## src/rtl/move_key_gen.sv

```systemverilog
// move_key_gen: turns four raw active-low push-buttons into debounced,
// auto-repeating one-cycle move strobes for a cursor mover.
//
// Ports:
//   clk     - single clock, rising edge
//   rst     - synchronous active-high reset
//   btn     - [3:0] raw asynchronous buttons, active-low
//             bit0 = left (x-1), bit3 = right (x+1), bit1 = down (y+1), bit2 = up (y-1)
//   move    - [3:0] registered active-low one-cycle move strobes, same mapping as btn
//   pressed - [3:0] registered active-high debounced held level per button
//
// Parameters:
//   DEB_CYC    - stable synchronized cycles needed to accept a press or a release
//   RPT_DELAY  - cycles from the first move pulse to the first auto-repeat pulse
//   RPT_PERIOD - cycles between auto-repeat pulses (0 disables auto-repeat)
module move_key_gen #(
  parameter int DEB_CYC    = 1000000,
  parameter int RPT_DELAY  = 25000000,
  parameter int RPT_PERIOD = 5000000
) (
  input  logic       clk,
  input  logic       rst,
  input  logic [3:0] btn,
  output logic [3:0] move,
  output logic [3:0] pressed
);

  localparam int RMAX = (RPT_DELAY > RPT_PERIOD) ? RPT_DELAY : RPT_PERIOD;
  localparam int DW   = $clog2(DEB_CYC) + 1;
  localparam int RW   = $clog2(RMAX) + 1;

  // Counters compare against "last value before the threshold" so the
  // transition happens on the edge where the count would reach it.
  localparam logic [DW-1:0] DEB_LAST = DW'((DEB_CYC <= 1) ? 0 : DEB_CYC - 1);
  localparam logic [RW-1:0] DLY_LAST = RW'((RPT_DELAY <= 1) ? 0 : RPT_DELAY - 1);
  localparam logic [RW-1:0] PER_LAST = RW'((RPT_PERIOD <= 1) ? 0 : RPT_PERIOD - 1);
  localparam bit            RPT_EN   = (RPT_PERIOD != 0);

  logic [3:0] sync1, sync2;
  logic [3:0] pulse;
  logic [3:0] press_nxt;
  logic [3:0] opp;
  logic [3:0] fire;

  // Stage 0: two-flop synchronizer, idle value = released (1)
  always_ff @(posedge clk) begin
    if (rst) begin
      sync1 <= 4'b1111;
      sync2 <= 4'b1111;
    end else begin
      sync1 <= btn;
      sync2 <= sync1;
    end
  end

  for (genvar i = 0; i < 4; i++) begin : g_btn
    typedef enum logic [1:0] {IDLE, ARM, DELAY, REPEAT} state_t;

    state_t        state, state_n;
    logic [DW-1:0] dcnt, dcnt_n;
    logic [RW-1:0] rcnt, rcnt_n;
    logic          pulse_i;
    logic          press_i;
    logic          released;

    always_ff @(posedge clk) begin
      if (rst) begin
        state <= IDLE;
        dcnt  <= '0;
        rcnt  <= '0;
      end else begin
        state <= state_n;
        dcnt  <= dcnt_n;
        rcnt  <= rcnt_n;
      end
    end

    always_comb begin
      state_n  = state;
      dcnt_n   = dcnt;
      rcnt_n   = rcnt;
      pulse_i  = 1'b0;
      press_i  = pressed[i];
      released = 1'b0;
      case (state)
        IDLE: begin
          dcnt_n = '0;
          rcnt_n = '0;
          if (!sync2[i]) begin
            if (DEB_CYC <= 1) begin
              state_n = DELAY;
              pulse_i = 1'b1;
              press_i = 1'b1;
            end else begin
              state_n = ARM;
              dcnt_n  = DW'(1);
            end
          end
        end
        ARM: begin
          if (sync2[i]) begin
            state_n = IDLE;
            dcnt_n  = '0;
          end else if (dcnt == DEB_LAST) begin
            state_n = DELAY;
            dcnt_n  = '0;
            rcnt_n  = '0;
            pulse_i = 1'b1;
            press_i = 1'b1;
          end else begin
            dcnt_n = dcnt + DW'(1);
          end
        end
        default: begin
          // DELAY / REPEAT: the release debounce runs alongside repeat timing;
          // a completed release takes priority over a coincident repeat pulse.
          if (sync2[i]) begin
            if (dcnt == DEB_LAST) begin
              released = 1'b1;
              state_n  = IDLE;
              dcnt_n   = '0;
              rcnt_n   = '0;
              press_i  = 1'b0;
            end else begin
              dcnt_n = dcnt + DW'(1);
            end
          end else begin
            dcnt_n = '0;
          end
          if (!released && RPT_EN) begin
            if (state == DELAY) begin
              if (rcnt == DLY_LAST) begin
                state_n = REPEAT;
                rcnt_n  = '0;
                pulse_i = 1'b1;
              end else begin
                rcnt_n = rcnt + RW'(1);
              end
            end else begin
              if (rcnt == PER_LAST) begin
                rcnt_n  = '0;
                pulse_i = 1'b1;
              end else begin
                rcnt_n = rcnt + RW'(1);
              end
            end
          end
        end
      endcase
    end

    assign pulse[i]     = pulse_i;
    assign press_nxt[i] = press_i;
  end

  // Opposing directions cancel each other (left/right, up/down); a strobe
  // is also suppressed right after one so a bit is never low twice in a row.
  assign opp  = {pulse[0], pulse[1], pulse[2], pulse[3]};
  assign fire = pulse & ~opp & move;

  // Stage 1: registered outputs
  always_ff @(posedge clk) begin
    if (rst) begin
      move    <= 4'b1111;
      pressed <= 4'b0000;
    end else begin
      move    <= ~fire;
      pressed <= press_nxt;
    end
  end

endmodule

```

## config.mk

```make
export PLATFORM = asap7
export DESIGN_NAME = move_key_gen
export DESIGN_NICKNAME = d
export VERILOG_FILES = /design/src/rtl/move_key_gen.sv
export SDC_FILE = /design/constraint.sdc
export NUM_CORES = 1
export LEC_CHECK = 0
export BUFFER_PORTS_ARGS = -buffer_cell BUFx2_ASAP7_75t_R
export CAP_MARGIN = 5
export CORE_ASPECT_RATIO = 1.4
export CORE_MARGIN = 1.2
export CORE_UTILIZATION = 30
export CORNER = BC
export CTS_BUF_LIST = BUFx2_ASAP7_75t_R
export CTS_CLUSTER_DIAMETER = 40
export DETAILED_ROUTE_END_ITERATION = 10
export REMOVE_ABC_BUFFERS = 1
export SYNTH_ARGS = -nofsm -noshare
export SYNTH_HDL_FRONTEND = slang
export SYNTH_SLANG_ARGS = --single-unit
export TNS_END_PERCENT = 1
```

## constraint.sdc

```tcl
# times in ps, capacitances in fF
create_clock -name clk -period 270 [get_ports clk]
set_clock_uncertainty 20 [all_clocks]
set_input_delay 0 -clock clk [delete_from_list [all_inputs] [get_ports clk]]
set_output_delay 0 -clock clk [all_outputs]
set_load 5 [all_outputs]
```

Word level (Yosys, flattened, before mapping)
Index checks and enable logic that the tools add are counted.

Bits in registers: 212. Input bits: 6. Output and inout bits: 8. Word-level logic and storage cells: 239.

Add/subtract/negate cells: 8. Eq/ne operators: 36. Muxes and demuxes: 144. Bitwise gates (word level): 8. Reductions and logical operators: 24.

Operators with widths (count): 26-bit two-way mux (28); 21-bit two-way mux (12); 26-bit one-hot mux with 2 select lines (4); 21-bit one-hot mux with 2 select lines (4); 26-bit by 1-bit adder with 26-bit output, second input constant (4); 26-bit by 23-bit equality test with 1-bit output, second input constant (4); 26-bit by 25-bit equality test with 1-bit output, second input constant (4); 21-bit by 1-bit adder with 21-bit output, second input constant (4); 21-bit by 20-bit equality test with 1-bit output, second input constant (4); 2-bit two-way mux (32); 1-bit two-way mux (52); 2-bit != test, second input constant (8); 4-bit by 2-bit != test with 1-bit output, second input constant (4); 1-bit one-hot mux with 2 select lines (8); 2-bit one-hot mux with 2 select lines (4); 2-bit AND reduction (8); 4-bit AND reduction (4); 3-bit != test, second input constant (4); 4-bit bitwise AND (2); 2-bit by 1-bit equality test with 1-bit output, second input constant (4); 2-bit equality test, second input constant (4); 2-bit zero test (4); 4-bit NOT (2); 2-bit nonzero test (4); 2 further kinds (8).

Longest topological paths before layout
Gate-level depths: netlist of the first run.

Depth after elaboration: 10. Mapped depth: 10.

Worst setup path before layout of the first run
Ideal clock, no wire load.

Path type: reg2reg. Start: reg g_btn[2].rcnt[3]. End: reg g_btn[2].rcnt[25]. Arrival: 266.6 ps. Data required time: 234.9 ps. Setup slack: -31.7 ps. Cell stages (with the launch flop): 8. Path buffers: 0. Clock period less this slack: 301.7 ps. Cells stage by stage: DFFHQNx1 OR5x1 OR5x1 OR4x2 OR3x1 OR5x1 OAI21x1 OA21x2.

Longest elaborated chain between the ends: 5. Elaborated cells between the ends (all ways): 8. Classes of those cells: add/sub: 1; eq/ne: 2; mux: 5.

RTL lines: start, declared (line 61) `logic [RW-1:0] rcnt, rcnt_n;`; start signal, assigned (line 74) `rcnt <= rcnt_n;`; 26-bit by 1-bit adder with 26-bit output (tied with other cells) (line 137, 144); 26-bit two-way mux, on equally long branches (line 140, 132); 26-bit two-way mux (*) (line 131) `if (state == DELAY) begin`; 26-bit two-way mux (*) (line 130) `if (!released && RPT_EN) begin`; 26-bit one-hot mux with 2 select lines (*) (line 85) `case (state)`.

Every way passes the cells marked *; elsewhere a longest branch is shown, timed or not. A chain may end at the register's enable or synchronous reset.

Final worst setup path of the first run
Start: reg g_btn[2].rcnt[4]. End: reg g_btn[2].rcnt[24].

Same word-level chain as after synthesis.

==> impl_metrics.json, run 1 <==
{
  "status": "finished clean",
  "finalWorstPathRequiredPeriod_ps": 269.6,
  "worst-setup-path-type": "reg2reg",
  "clock_tree.root_cell": "BUFx2_ASAP7_75t_R",
  "postSynth.topFlopCell": "DFFHQNx1_ASAP7_75t_R",
  "bufs_and_invs_on_worst_path": 1,
  "floorplan.io_pins": 14,
  "holdWs_ps": 5.914,
  "post_synthesis_cell_count": 1348,
  "final.period_utilization": 0.9986,
  "worstPathMaxFanout": 4,
  "timing_worst_slew_pin_value_ps": 116.3,
  "h-tree-depth": 2,
  "cp_cell_sequence": "OR5x1, OR5x1, OR4x2, OR3x1, BUFx3, OR3x1, AO21x1, AOI21x1",
  "area_occupied_by_multi_input_gates_sq_um": 94.77,
  "ff_latch_area_sq_um": 61.83,
  "post_drt_via_cell_ratio": 7.049,
  "route.final.wire_length_mm": 3.259,
  "die-width_microns": 22.39,
  "gp_routability_congestion": 0.5284,
  "numCtsBuffers": 38,
  "grt_pass1_wl_mm": 5.381,
  "slew_headroom": 0.6365,
  "port-buffer-count": 13,
  "firstDrtPassIters": 4,
  "drv_cap": 0,
  "drt_first_iter_violations": 217,
  "die_height_microns": 30.38,
  "flow.area_growth_from_synthesis_pct": 13.81,
  "cts.path.max_buffers": 3,
  "num-fill-cells": 2596,
  "post-route-cell-area_sq_um": 191.0,
  "yosysSeqAreaShare": 0.3684,
  "rows": 103,
  "floorplan.die_area_sq_um": 680.2,
  "clock_latency_ps": 69,
  "power.density_mw_per_mm2": 10270,
  "design.core.area_sq_um": 554.1,
  "timing.critical_path.to_type": "register",
  "numClockSinks": 212,
  "ys_types": 39,
  "yosys_warnings": 1,
  "initial_utilization": 0.3028,
  "grt_start_max_net_pins": 53,
  "fmax_mhz": 3709,
  "post-route-drc-count": 0,
  "antenna_cells": 0,
  "placed_cell_area_sq_um": 184.1,
  "kind_of_launch_point_of_the_worst_setup_path": "register",
  "worst_path_largest_cell_delay_ps": 40,
  "setup_repair_after_global_routing_missed_its_margin": "yes",
  "post_synth_instance_area_sq_um": 167.8,
  "layout.cells.most_common_list": "211 x DFFHQNx1_ASAP7_75t_R, 145 x BUFx3_ASAP7_75t_R, 136 x INVx1_ASAP7_75t_R, 108 x OR3x1_ASAP7_75t_R, 103 x BUFx2_ASAP7_75t_R",
  "syn_avg_cell_area_sq_um": 0.1245,
  "cts_tree": "built",
  "timing.critical_path.max_delay_family": "simple AND/OR/NAND/NOR gates",
  "overall_global_routing_resource_usage": 0.05716,
  "cp.arrival_ps": 302,
  "report.final.hold_viol_count": 0,
  "hpwl_mm": 2.304,
  "cts.repair_timing.setup_buffer_count": 0,
  "routed-via-count": 12310,
  "drive_gt1_frac": 0.3279,
  "layout.nets": 1528,
  "grt_pass1_vias": 12030,
  "async_reset_ff_frac": 0,
  "most_frequent_standard_cell_in_the_layout_excluding_fill_and_tap_cells": "DFFHQNx1_ASAP7_75t_R",
  "wl_per_cell_microns": 1.867,
  "grt_overflow": 0,
  "postRouteAntennaNets": 0,
  "final-max-slew-violation-count": 0,
  "hold_path_class": "reg2reg",
  "clk_transition_reported_paths_ps": 19,
  "critical_path_required_ps": 302,
  "ys_ff_latch": 212,
  "irDropWorstVdd_v": 0.003395,
  "final_core_occ": 0.3446,
  "leakage_nw": 130.2,
  "crit_path_top_delay_cell": "DFFHQNx1_ASAP7_75t_R",
  "finalSetupViolCount": 0
}
[cell families (layout without fill, tap and decap cells)]
logic type | after synthesis | count (layout) | synth area share
simple gates | 615 | 615 | 0.3393
compound gates | 279 | 279 | 0.1929
flops | 212 | 212 | 0.3684
buf+inv | 209 | 401 | 0.06786
xor+xnor | 33 | 33 | 0.03154
[cell type report]
cell class	instances	area share
clock buffers	56	0.02138
clock inverters	2	0.0006108
inverters	137	0.03146
multi-input cells	927	0.4963
flip-flops and latches	212	0.3238
well taps	206	0.03146
repair buffers	206	0.09505
[through the flow]
step / TNS, ps / std cells / total power, mW / setup WS (ps)
3_3_place_gp: 0 / 1654 / 1.295 / 4.355
2_1_floorplan: -1318 / 1276 / 1.263 / -50.63
5_1_grt: -8.323 / 1746 / 2.023 / -6.229
4_1_cts: 0 / 1745 / 1.979 / 0.8996
6_report: 0 / 1746 / 1.961 / 0.3754
3_5_place_dp: 0 / 1654 / 1.295 / 2.801
[Yosys cell counts, types with 22 or more instances]
library cell / instances / area share
NAND2x1_ASAP7_75t_R: 84 / 0.044
AND4x1_ASAP7_75t_R: 24 / 0.015
OAI21x1_ASAP7_75t_R: 38 / 0.026
OA211x2_ASAP7_75t_R: 22 / 0.015
AOI21x1_ASAP7_75t_R: 36 / 0.025
INVx1_ASAP7_75t_R: 137 / 0.036
NOR2x1_ASAP7_75t_R: 68 / 0.035
BUFx2_ASAP7_75t_R: 68 / 0.030
OA21x2_ASAP7_75t_R: 46 / 0.028
OR4x1_ASAP7_75t_R: 63 / 0.038
OAI22x1_ASAP7_75t_R: 32 / 0.028
OR5x1_ASAP7_75t_R: 28 / 0.019
AO21x1_ASAP7_75t_R: 68 / 0.035
DFFHQNx1_ASAP7_75t_R: 212 / 0.37
OR3x1_ASAP7_75t_R: 108 / 0.056
OR2x2_ASAP7_75t_R: 56 / 0.029
AND3x1_ASAP7_75t_R: 90 / 0.047
AND2x2_ASAP7_75t_R: 70 / 0.036
[power by group]
group	internal (mW)	switching (mW)	total, mW
registers	1.18	0.00277	1.18
logic	0.0301	0.0459	0.0761
clock network	0.271	0.431	0.702
[state kept, by name (all words and copies together) (netlist names)]
register,cells
g_btn.rcnt,104
g_btn.dcnt,84
g_btn.state,8
move,4
pressed,4
sync1,4
sync2,4
[layer usage]
layer  up-vias  wire [microns]  GRT usage
M2        6783            1206     0.1162
M7           -               0          0
M4          58             158    0.01043
M6           0               0          0
M1        5100               -          -
M5           0              70    0.01285
M3         367            1823     0.1340
[repair_timing]
item	CTS	global route
hold buffers	33	1
setup endpoints to repair	1	6
pin swaps	2	2
hold endpoints to repair	141	1
gates resized for setup	0	2
[worst paths after layout]
kind | start | to | slack (ps) | cells past startpoint
worst min register to register | sync1[3] | sync2[3] | 6 | 1
worst min-delay path | sync1[3] | sync2[3] | 6 | 1
worst max-delay path | g_btn[2].rcnt[4] | g_btn[2].rcnt[24] | 0.4 | 8
worst max register to register | g_btn[2].rcnt[4] | g_btn[2].rcnt[24] | 0.4 | 8
Power figures use the tool's default switching activity.
==> run 2: changes to the inputs <==
--- a/config.mk
+++ b/config.mk
@@ -14,7 +14,7 @@
 export CTS_BUF_LIST = BUFx2_ASAP7_75t_R
 export CTS_CLUSTER_DIAMETER = 40
 export DETAILED_ROUTE_END_ITERATION = 10
-export REMOVE_ABC_BUFFERS = 1
+export HOLD_SLACK_MARGIN = 15.0
 export SYNTH_ARGS = -nofsm -noshare
 export SYNTH_HDL_FRONTEND = slang
 export SYNTH_SLANG_ARGS = --single-unit
==> impl_metrics.json, run 2 (synthesis gave the netlist of run 1 again) <==
{
  "gp_routability_congestion": 0.5271,
  "drt_first_iter_violations": 244,
  "drt-m2-wl_mm": 1.234,
  "port-buffer-count": 13,
  "power.share.switching": 0.2482,
  "cp.arrival_ps": 304,
  "clock_tree.root_cell": "BUFx2_ASAP7_75t_R",
  "finalSetupTns_ps": 0,
  "status": "finished clean",
  "clkPwrFrac": 0.366,
  "hold_start": "sync1[1]",
  "ff_latch_area_sq_um": 61.83,
  "stdcell_count": 1776,
  "timing_worst_slew_pin_value_ps": 117.9,
  "report.final.hold_viol_count": 0,
  "largest_register_ff_count": 104,
  "irDropWorstVdd_v": 0.002666,
  "post_drt_via_cell_ratio": 6.937,
  "total_power_consumption_mw": 1.991,
  "worst_path_largest_cell_delay_ps": 46,
  "net_count_synth": 1354,
  "worst-setup-path-type": "reg2reg",
  "post-route-cell-area_sq_um": 193.2,
  "p_sw_mw": 0.4942,
  "cts_tree": "built",
  "cp_cell_sequence": "OR4x1, OR3x1, OR5x1, OR4x1, OR3x1, AO21x1, AOI21x1",
  "initial_utilization": 0.3028,
  "grt_start_max_net_pins": 58,
  "final.period_utilization": 0.9984,
  "design.core.area_sq_um": 554.1,
  "placed_cell_area_sq_um": 184.0,
  "largest_register_by_flop_count": "g_btn.rcnt",
  "hold_end": "sync2[1]",
  "layout.cells.most_common_list": "211 x DFFHQNx1_ASAP7_75t_R, 157 x BUFx3_ASAP7_75t_R, 136 x INVx1_ASAP7_75t_R, 118 x BUFx2_ASAP7_75t_R, 108 x OR3x1_ASAP7_75t_R",
  "hold_path_class": "reg2reg",
  "grt_overflow": 0,
  "setup_repair_after_global_routing_missed_its_margin": "yes",
  "area_occupied_by_multi_input_gates_sq_um": 94.78,
  "relative_contribution_of_sequential_cells_to_total_power": 0.594,
  "postRouteAntennaNets": 0,
  "numCtsBuffers": 39,
  "flow.area_growth_from_synthesis_pct": 15.12,
  "m3_wirelength_mm": 1.743,
  "route.final.wire_length_mm": 3.193,
  "timing.critical_path.to_type": "register",
  "die-width_microns": 22.39,
  "largestRegisters": "g_btn.rcnt: 104 flops, g_btn.dcnt: 84 flops, g_btn.state: 8 flops",
  "m4WireLength_microns": 140,
  "leakage_nw": 132.5,
  "clock_latency_ps": 71,
  "rrSetupSlack_ps": 0.4,
  "post-route-drc-count": 0,
  "final-max-slew-violation-count": 0,
  "num-fill-cells": 2633,
  "drive_gt1_frac": 0.3414,
  "timing.reg2reg.worst_path_depth": 7,
  "floorplan.die_area_sq_um": 680.2,
  "h-tree-depth": 2,
  "finalSetupViolCount": 0,
  "drv_cap": 0,
  "most_frequent_standard_cell_in_the_layout_excluding_fill_and_tap_cells": "DFFHQNx1_ASAP7_75t_R",
  "finalWorstPathRequiredPeriod_ps": 269.6,
  "worstPathMaxFanout": 4,
  "layout.nets": 1553,
  "grt_pass1_wl_mm": 5.303,
  "pwr-share-comb": 0.040,
  "clk_transition_reported_paths_ps": 18,
  "regToRegStartpoint": "g_btn[0].rcnt[5]",
  "crit_path_top_delay_cell": "DFFHQNx1_ASAP7_75t_R",
  "floorplan.io_pins": 14,
  "antenna_cells": 0,
  "power.density_mw_per_mm2": 10310,
  "numClockSinks": 212,
  "routed-via-count": 12320,
  "fmax_mhz": 3709,
  "critical_path_required_ps": 304,
  "overall_global_routing_resource_usage": 0.05590,
  "internal-power_mw": 1.497,
  "holdPathStages": 2,
  "wl_per_cell_microns": 1.798,
  "r2r_endpoint": "g_btn[0].rcnt[24]",
  "firstDrtPassIters": 4,
  "grt_pass1_vias": 11960,
  "die_height_microns": 30.38,
  "placed_cells_incl_taps": 1654,
  "slew_headroom": 0.6316,
  "hpwl_mm": 2.237,
  "rows": 103,
  "kind_of_launch_point_of_the_worst_setup_path": "register",
  "cts.path.max_buffers": 3
}
run 2: power by group through the flow:
stage               clock (mW)  combinational (mW)  sequential (mW)
finish                   0.729              0.0790             1.18
global route             0.792              0.0831             1.18
global placement             0              0.0649             1.23
floorplan                    0              0.0514             1.23
detailed placement           0              0.0650             1.23
CTS                      0.751              0.0798             1.18
run 2: worst max-delay path by stage:
stage | start | to | slack [ps] | depth (start not counted)
after global placement | g_btn[2].rcnt[4] | g_btn[2].rcnt[25] | -11 | 7
final | g_btn[0].rcnt[5] | g_btn[0].rcnt[24] | 0.4 | 7
after detailed placement | g_btn[2].rcnt[4] | g_btn[2].rcnt[25] | -11 | 7
after global routing | g_btn[3].rcnt[2] | g_btn[3].rcnt[25] | -0.04 | 8
after floorplan | g_btn[3].dcnt[0] | g_btn[3].dcnt[20] | -30 | 7
after CTS | g_btn[2].dcnt[3] | g_btn[2].rcnt[16] | 1 | 8
run 2: worst max-delay path: cells and delay by family, from the launching register on:
family,cells,cell delay (ps)
flip-flops,1,46
AND/OR/NAND/NOR,5,163
AO/OA/AOI/OAI,2,26
run 2: metal layers:
metal  part of all wire  GRT usage  vias to the layer above
M3                 0.55     0.1278                      317
M5                0.023    0.01326                        0
M6                    0          0                        0
M4                0.044    0.01038                       59
M7                    0          0                        -
M2                 0.39     0.1168                     6789
M1                    -          -                     5155
run 2: timing repair:
item                                    in CTS  in global routing
pin swaps                                    1                 10
setup buffers                                2                  8
hold endpoints to repair                   181                  0
endpoints found under the setup margin       7                 25
hold buffers                                48                  0
resized for setup                            0                  3
run 2: area by class of cell:
type	count	share of cell area
multi-input combinational	927	0.4907
sequential	212	0.3201
timing repair buffer	230	0.1032
inverter	137	0.03110
tap	206	0.03110
clock buffer	57	0.02151
clock inverter	7	0.002340
run 2: stage by stage:
| step | utilization | setup slack (ps) | hold WS, ps |
|---|---|---|---|
| 3_3_place_gp | 0.3320 | -10.99 | -3.828 |
| 6_report | 0.3486 | 0.4211 | 20.97 |
| 4_1_cts | 0.3470 | 1.154 | 18.04 |
| 5_1_grt | 0.3486 | -0.03969 | 17.81 |
| 2_1_floorplan | - | -29.96 | -15.45 |
| 3_5_place_dp | 0.3320 | -10.99 | -3.814 |
==> run 3: changes to the inputs <==
--- a/config.mk
+++ b/config.mk
@@ -9,12 +9,13 @@
 export CAP_MARGIN = 5
 export CORE_ASPECT_RATIO = 1.4
 export CORE_MARGIN = 1.2
-export CORE_UTILIZATION = 30
+export CORE_UTILIZATION = 35
 export CORNER = BC
 export CTS_BUF_LIST = BUFx2_ASAP7_75t_R
 export CTS_CLUSTER_DIAMETER = 40
 export DETAILED_ROUTE_END_ITERATION = 10
 export HOLD_SLACK_MARGIN = 15.0
+export RECOVER_POWER = 100
 export SYNTH_ARGS = -nofsm -noshare
 export SYNTH_HDL_FRONTEND = slang
 export SYNTH_SLANG_ARGS = --single-unit
==> impl_metrics.json, run 3 (synthesis gave the netlist of run 1 again) <==
{
  "net_count_synth": 1354,
  "cts_tree": "built",
  "largest_register_ff_count": 104,
  "hold_path_class": "reg2reg",
  "clock_tree.root_cell": "BUFx2_ASAP7_75t_R",
  "clk_transition_reported_paths_ps": 20,
  "irDropWorstVdd_v": 0.002238,
  "timing.reg2reg.worst_path_depth": 8,
  "final-max-slew-violation-count": 0,
  "finalSetupViolCount": 0,
  "flow.area_growth_from_synthesis_pct": 13.09,
  "cts.path.max_buffers": 3,
  "largest_register_by_flop_count": "g_btn.rcnt",
  "drive_gt1_frac": 0.3305,
  "layout.nets": 1531,
  "grt_overflow": 0,
  "finalSetupTns_ps": 0,
  "layout.cells.most_common_list": "212 x DFFHQNx1_ASAP7_75t_R, 142 x BUFx2_ASAP7_75t_R, 137 x INVx1_ASAP7_75t_R, 117 x BUFx3_ASAP7_75t_R, 108 x OR3x1_ASAP7_75t_R",
  "slew_headroom": 0.3289,
  "gp_routability_congestion": 0.5556,
  "regToRegStartpoint": "g_btn[2].rcnt[1]",
  "status": "finished clean",
  "drv_cap": 0,
  "die-width_microns": 20.91,
  "num-fill-cells": 2321,
  "total_power_consumption_mw": 1.982,
  "grt_pass1_vias": 11760,
  "final.period_utilization": 0.9919,
  "clock_latency_ps": 68,
  "kind_of_launch_point_of_the_worst_setup_path": "register",
  "holdPathStages": 1,
  "floorplan.die_area_sq_um": 591.8,
  "finalWorstPathRequiredPeriod_ps": 267.8,
  "firstDrtPassIters": 4,
  "post_drt_via_cell_ratio": 7.027,
  "rrSetupSlack_ps": 2,
  "cp.arrival_ps": 300,
  "grt_start_max_net_pins": 54,
  "route.final.wire_length_mm": 3.213,
  "critical_path_required_ps": 302,
  "most_frequent_standard_cell_in_the_layout_excluding_fill_and_tap_cells": "DFFHQNx1_ASAP7_75t_R",
  "timing.critical_path.to_type": "register",
  "h-tree-depth": 2,
  "rows": 95,
  "report.final.hold_viol_count": 0,
  "drt_first_iter_violations": 226,
  "design.core.area_sq_um": 472.3,
  "routed-via-count": 12220,
  "postRouteAntennaNets": 0,
  "overall_global_routing_resource_usage": 0.06553,
  "setup_repair_after_global_routing_missed_its_margin": "yes",
  "worstPathMaxFanout": 5,
  "die_height_microns": 28.31,
  "numCtsBuffers": 38,
  "antenna_cells": 0,
  "r2r_endpoint": "g_btn[2].rcnt[23]",
  "initial_utilization": 0.3553,
  "power.density_mw_per_mm2": 10440,
  "worst-setup-path-type": "reg2reg",
  "post-route-drc-count": 0,
  "floorplan.io_pins": 14,
  "fmax_mhz": 3734,
  "startpoint": "g_btn[2].rcnt[1]",
  "timing_worst_slew_pin_value_ps": 214.7,
  "leakage_nw": 127.0,
  "port-buffer-count": 13,
  "wl_per_cell_microns": 1.848,
  "grt_pass1_wl_mm": 5.306,
  "largestRegisters": "g_btn.rcnt: 104 flops, g_btn.dcnt: 84 flops, g_btn.state: 8 flops",
  "worstSetupEndpoint": "g_btn[2].rcnt[23]",
  "numClockSinks": 212,
  "hpwl_mm": 2.235
}
## run 3: cell count changes in the layout (fill, tap and decap cells not counted), sizes merged
cell,previous run,this run
INV,144,147
BUF,287,263
## run 3: worst min path at each step
stage | startpoint | to
floorplan | btn[0] | sync1[0]
global placement | btn[3] | sync1[3]
detailed placement | btn[3] | sync1[3]
CTS | sync1[1] | sync2[1]
global route | rst | g_btn[3].state[1]
finish | sync1[1] | sync2[1]
## run 3: worst max-delay path, stage by stage (launching register included)
cell and delay, ps:
DFFHQNx1_ASAP7_75t_R 39, OR5x1_ASAP7_75t_R 37, OR5x1_ASAP7_75t_R 38, OR4x2_ASAP7_75t_R 38, BUFx3_ASAP7_75t_R 17, OR2x2_ASAP7_75t_R 18
OR3x1_ASAP7_75t_R 20, AO21x1_ASAP7_75t_R 17, AOI21x1_ASAP7_75t_R 8
## run 3: layout make-up
cell class	instances	area, sq um	area share
Clock buffer	54	3.937	0.02075
Clock inverter	10	0.5832	0.003073
Inverter	137	5.992	0.03158
Multi-Input combinational cell	927	94.65	0.4988
Sequential cell	212	61.82	0.3258
Tap cell	190	5.540	0.02920
Timing Repair Buffer	209	17.23	0.09082
## run 3: layer usage
layer | track usage | wire [microns] | up-vias
M4 | 0.01275 | 169 | 57
M6 | 0 | 0 | 0
M5 | 0.01484 | 72 | 0
M2 | 0.1372 | 1242 | 6693
M7 | 0 | 0 | -
M1 | - | - | 5112
M3 | 0.1499 | 1728 | 358
## run 3: repair_timing
item,in CTS,in global routing
hold buffers,47,0
resized for setup,0,3
setup endpoints to repair,1,10
pin swaps,1,14
hold endpoints to repair,191,0
setup buffers,0,3
## run 3: where the power goes
group | total [mW] | switching (mW) | internal, mW | leakage, nW
Clock | 0.722 | 0.451 | 0.271 | 2.67
Sequential | 1.18 | 0.00337 | 1.18 | 34.6
Combinational | 0.0770 | 0.0461 | 0.0308 | 89.7
Total | 1.98 | 0.500 | 1.48 | 127
## run 3: through the flow
stage            util  cells  cell area, sq um  worst slack [ps]  hold slack (ps)
3_3_place_gp   0.3858   1625             182.2            0.4410           -3.824
5_1_grt        0.4018   1739             189.8            -4.386            15.40
2_1_floorplan       -   1348             167.8            -29.96           -15.45
4_1_cts        0.4026   1736             190.2            0.1834            15.50
3_5_place_dp   0.3858   1625             182.2           -0.8401           -3.730
6_report       0.4018   1739             189.8             2.187            14.14
